<file path="src/rtl/reg_file_sb.sv">
// Register file for the ID/WB boundary: NUM_RD combinational read ports, one write port,
// optional same-cycle write bypass, optional hardwired zero register and a per-register pending scoreboard.
module reg_file_sb #(
    parameter int DATA_W   = 16,
    parameter int ADDR_W   = 4,
    parameter int NUM_RD   = 2,
    parameter bit BYPASS   = 1'b1,
    parameter bit ZERO_REG = 1'b0
) (
    input  logic                       clk,
    input  logic                       reset_n,
    input  logic [NUM_RD-1:0]          rd_en,
    input  logic [NUM_RD*ADDR_W-1:0]   rd_addr,
    output logic [NUM_RD*DATA_W-1:0]   rd_data,
    output logic [NUM_RD-1:0]          rd_busy,
    input  logic                       wr_en,
    input  logic [ADDR_W-1:0]          wr_addr,
    input  logic [DATA_W-1:0]          wr_data,
    input  logic                       iss_en,
    input  logic [ADDR_W-1:0]          iss_addr,
    output logic                       iss_stall,
    output logic [(1<<ADDR_W)-1:0]     pend_vec
);

    localparam int DEPTH = 1 << ADDR_W;

    logic [DATA_W-1:0] regs_reg [DEPTH];
    logic [DEPTH-1:0]  pend_reg;
    logic              wr_keep;
    logic              iss_set;

    assign wr_keep   = wr_en && !(ZERO_REG && (wr_addr == '0));
    assign iss_stall = iss_en && pend_reg[iss_addr] && !(wr_en && (wr_addr == iss_addr));
    assign iss_set   = iss_en && !iss_stall && !(ZERO_REG && (iss_addr == '0));
    assign pend_vec  = pend_reg;

    // The issue set is placed after the writeback clear so a same-address set wins.
    always_ff @(posedge clk or negedge reset_n) begin
        if (!reset_n) begin
            for (int i = 0; i < DEPTH; i++) begin
                regs_reg[i] <= DATA_W'(i);
            end
            pend_reg <= '0;
        end else begin
            if (wr_keep) begin
                regs_reg[wr_addr] <= wr_data;
            end
            if (wr_en) begin
                pend_reg[wr_addr] <= 1'b0;
            end
            if (iss_set) begin
                pend_reg[iss_addr] <= 1'b1;
            end
        end
    end

    genvar gi;
    generate
        for (gi = 0; gi < NUM_RD; gi++) begin : g_rd
            logic [ADDR_W-1:0] addr;
            logic              byp_hit;
            logic              zero_hit;

            assign addr     = rd_addr[gi*ADDR_W +: ADDR_W];
            // Bypass is suppressed in reset so reads show the reset contents.
            assign byp_hit  = BYPASS && reset_n && wr_en && (wr_addr == addr);
            assign zero_hit = ZERO_REG && (addr == '0);

            assign rd_data[gi*DATA_W +: DATA_W] = !rd_en[gi] ? '0 :
                                                  zero_hit   ? '0 :
                                                  byp_hit    ? wr_data :
                                                               regs_reg[addr];
            assign rd_busy[gi] = rd_en[gi] && pend_reg[addr] && !byp_hit && !zero_hit;
        end
    endgenerate

endmodule
</file>
<file path="config.mk">
export PLATFORM = asap7
export DESIGN_NAME = reg_file_sb
export DESIGN_NICKNAME = d
export VERILOG_FILES = /design/src/rtl/reg_file_sb.sv
export SDC_FILE = /design/constraint.sdc
export NUM_CORES = 1
export LEC_CHECK = 0
export ABC_AREA = 1
export BUFFER_PORTS_ARGS = -buffer_cell BUFx2_ASAP7_75t_R
export CAP_MARGIN = 15
export CORE_ASPECT_RATIO = 0.9
export CORE_UTILIZATION = 45
export CORNER = BC
export CTS_CLUSTER_DIAMETER = 10
export DETAILED_ROUTE_END_ITERATION = 12
export MAX_ROUTING_LAYER = M5
export PLACE_DENSITY = 0.66
export SLEW_MARGIN = 5
export SYNTH_ARGS = -nofsm -noshare
export SYNTH_HDL_FRONTEND = slang
export SYNTH_SLANG_ARGS = --single-unit
</file>
<file path="constraint.sdc">
# times in ps, capacitances in fF
create_clock -name clk -period 180 [get_ports clk]
set_input_delay 27 -clock clk [delete_from_list [all_inputs] [get_ports clk]]
set_output_delay 27 -clock clk [all_outputs]
set_load 5 [all_outputs]
</file>
==> results.toml <==
[synthesis]
synth_top_area_share_pct = 37.81
synth_largest_area_cell = "DFFASRHQNx1"
ys_warn_count = 1
synth.avg_cell_area_sq_um = 0.1308
yosysSeqAreaShare_pct = 37.81
syn-instance-count = 2085
synthTopCellsByArea = "DFFASRHQNx1 38%, AO21x1 16%, OA21x2 11%, NAND2x1 9.8%, AOI21x1 7.4%"
syn_area_sq_um = 272.7
synth_cell_types = 29
synth_seq_cells = 272

[floorplan]
coreArea_sq_um = 601.9
die-area_sq_um = 708.5
die_height_um = 25.35
row_count = 86
io_pins = 89
die_w_um = 27.95
initial_utilization_pct = 45.31

[worst_setup_path]
crit_type = "reg2out"
setup.worst_path.start_class = "register"
crit_chain = "AO21x1 -> AO21x1 -> AOI21x1 -> OAI21x1 -> AOI21x1 -> BUFx3"
worstReg2RegEnd = "pend_vec[2]"
cpPeakStageDelay_ps = 48
cp_slowest_cell = "DFFASRHQNx1"
r2r-start = "pend_vec[4]"
worstPathMaxFanout = 3
endpoint = "rd_data[19]"
critical_path.startpoint = "regs_reg[51]"
worstPathArrival_ps = 218
crit_cells = 6
reg2reg_slack_ps = -8
required_ps = 153
reg2reg_depth = 10
cp_top_family = "compound AO/OA/AOI/OAI gates"
crit_path_end_kind = "output port"
critical_path_buf_inv_count = 1

[clock_network]
cts-root-buf = "BUFx8"
clk_latency_ps = 70
htree_levels = 1
cts_buffers = 20
cts_sinks = 272
cts.clk_slew.worst_paths_ps = 12
cts_tree = "done"
clock_path_buffers = 3

[flow_run]
drv_cap = 0

[cells_and_area]
largest_reg_flops = 256
final_common_cell = "AO21x1"
diodes = 0
finalNonFillerCells = 2881
area_growth_pct = 21.50
mostFrequentLayoutCells = "507 x AO21x1, 306 x NAND2x1, 281 x OA21x2"
nFillCells = 3151
drive_above_1_share_pct = 31.67
nets = 2690

[sta]
final.min_clock_period_ps = 245.2
setup_violations = 66
slew_headroom_pct = 3.055
postLayoutSetupSlackWorst_ps = -65.19
rsz0062_at_grt = "true"
worst_slew_pin_slew_ps = 310.2
hold_viol = 0
skew_ps = 5.089
final-max-slew-violation-count = 0
finalCritPeriodShare_pct = 136.2
fmax_mhz = 4078

[place]
dp_hpwl_um = 5546
gp_congestion = 0.6698
io_buffers = 88
place_inst = 2716

[power]
p_per_area_nw_per_um2 = 25710
combinationalPowerShare_pct = 37.6
power.total_mw = 8.517
p_sw_mw = 2.894
swShare_pct = 33.98
leakage_nw = 177.4
p_seq_share_pct = 37.7
internal_power_mw = 5.623
vdd_drop_max_mv = 12.92
pwr-share-clk_pct = 24.7

[detailed_routing]
drt-total-wl_um = 8149
viasPerCell = 7.937
wire_per_inst_um = 2.829
route.antenna.remaining_nets = 0
initialDrtViolationCount = 470
firstDrtPassIters = 4
via_count = 22870
drc = 0

[status]
violations = "setup timing"
status = "complete, but fails checks"

[global_routing]
grtUsagem3_pct = 28.27
top_usage_layer = "M2"
overflow = 0
gr-usage-m4_pct = 3.142
grt_pass1_wl_um = 11890
grt_max_degree = 102
use_m2_pct = 32.32
grt_pass1_vias = 19450
grt.total_usage_pct = 17.51

[worst_hold_path]
hp-class = "in2async"
## worst min path at each step
stage / start / end / depth (start not counted)
after floorplan: reset_n / regs_reg[0] / 0
after global placement: regs_reg[252] / regs_reg[252] / 2
after detailed placement: regs_reg[127] / regs_reg[127] / 2
after CTS: wr_data[9] / regs_reg[25] / 5
after global routing: wr_data[0] / regs_reg[80] / 5
final: reset_n / regs_reg[225] / 5
## synth_stat cells, drive strengths merged
cell	n
NAND2	320
DFFASRHQN	272
NAND3	37
AO21	507
AND3	4
NOR2	111
NOR3	2
OA21	281
TIEHI	1
INV	94
OR3	1
AND2	15
AOI21	173
XNOR2	6
XOR2	4
OAI21	70
BUF	187
## cells by family after synthesis
logic type / count (synthesis) / share of synthesized area [%]
flip-flops: 272 / 37.81
AND/OR/NAND/NOR: 490 / 17.11
other: 1 / 0.01604
buffers and inverters: 281 / 7.261
AO/OA/AOI/OAI: 1031 / 37.18
XOR/XNOR: 10 / 0.6203
## tightest hold or removal path: stages
cell,delay [ps]
BUFx6f,9
BUFx2,13
BUFx3,12
BUFx2,12
BUFx6f,18
## per-layer routing
metal  part of all wire, %  routed length, um
M7                       0                  0
M6                       0                  0
M5                     2.0                163
M4                      14               1135
M3                      50               4064
M2                      34               2784
## repair_timing
item / 4_1_cts / 5_1_grt
endpoints found under the setup margin: 51 / 67
cloned: 0 / 1
hold endpoints to repair: 236 / 0
gates resized for setup: 96 / 16
hold buffers: 23 / 0
pin swaps: 82 / 52
setup buffers: 78 / 44
## final cells by class
cell class | count | area [sq um] | area share [%]
Timing Repair Buffer | 461 | 47.14 | 14.23
Tie cell | 272 | 11.90 | 3.591
Clock buffer | 28 | 7.392 | 2.231
Clock inverter | 7 | 1.079 | 0.3257
Tap cell | 216 | 6.299 | 1.901
Inverter | 94 | 4.651 | 1.404
Multi-Input combinational cell | 1531 | 149.7 | 45.19
Sequential cell | 272 | 103.1 | 31.12
## power by group through the flow
stage,clock (mW),sequential (mW),combinational (mW)
finish,2.10,3.21,3.20
global route,2.18,3.23,3.31
CTS,2.10,3.20,3.08
detailed placement,0,3.26,2.74
global placement,0,3.26,2.72
floorplan,0,3.19,2.23
## metrics by stage
stage / util [%] / setup slack (ps) / TNS (ps) / instance area, sq um / hold WS, ps
4_1_cts: 54.51 / -67.77 / -2309 / 328.1 / 0.8477
3_5_place_dp: 51.38 / -42.55 / -2416 / 309.2 / 49.48
6_report: 55.04 / -65.19 / -2187 / 331.3 / 0.3509
2_1_floorplan: - / -7.719 / -79.60 / 285.4 / 1.208
3_3_place_gp: 51.38 / -42.27 / -2213 / 309.2 / 49.30
5_1_grt: 55.04 / -71.28 / -2628 / 331.3 / 3.033
Note: power is estimated with default switching activity, not from simulation.
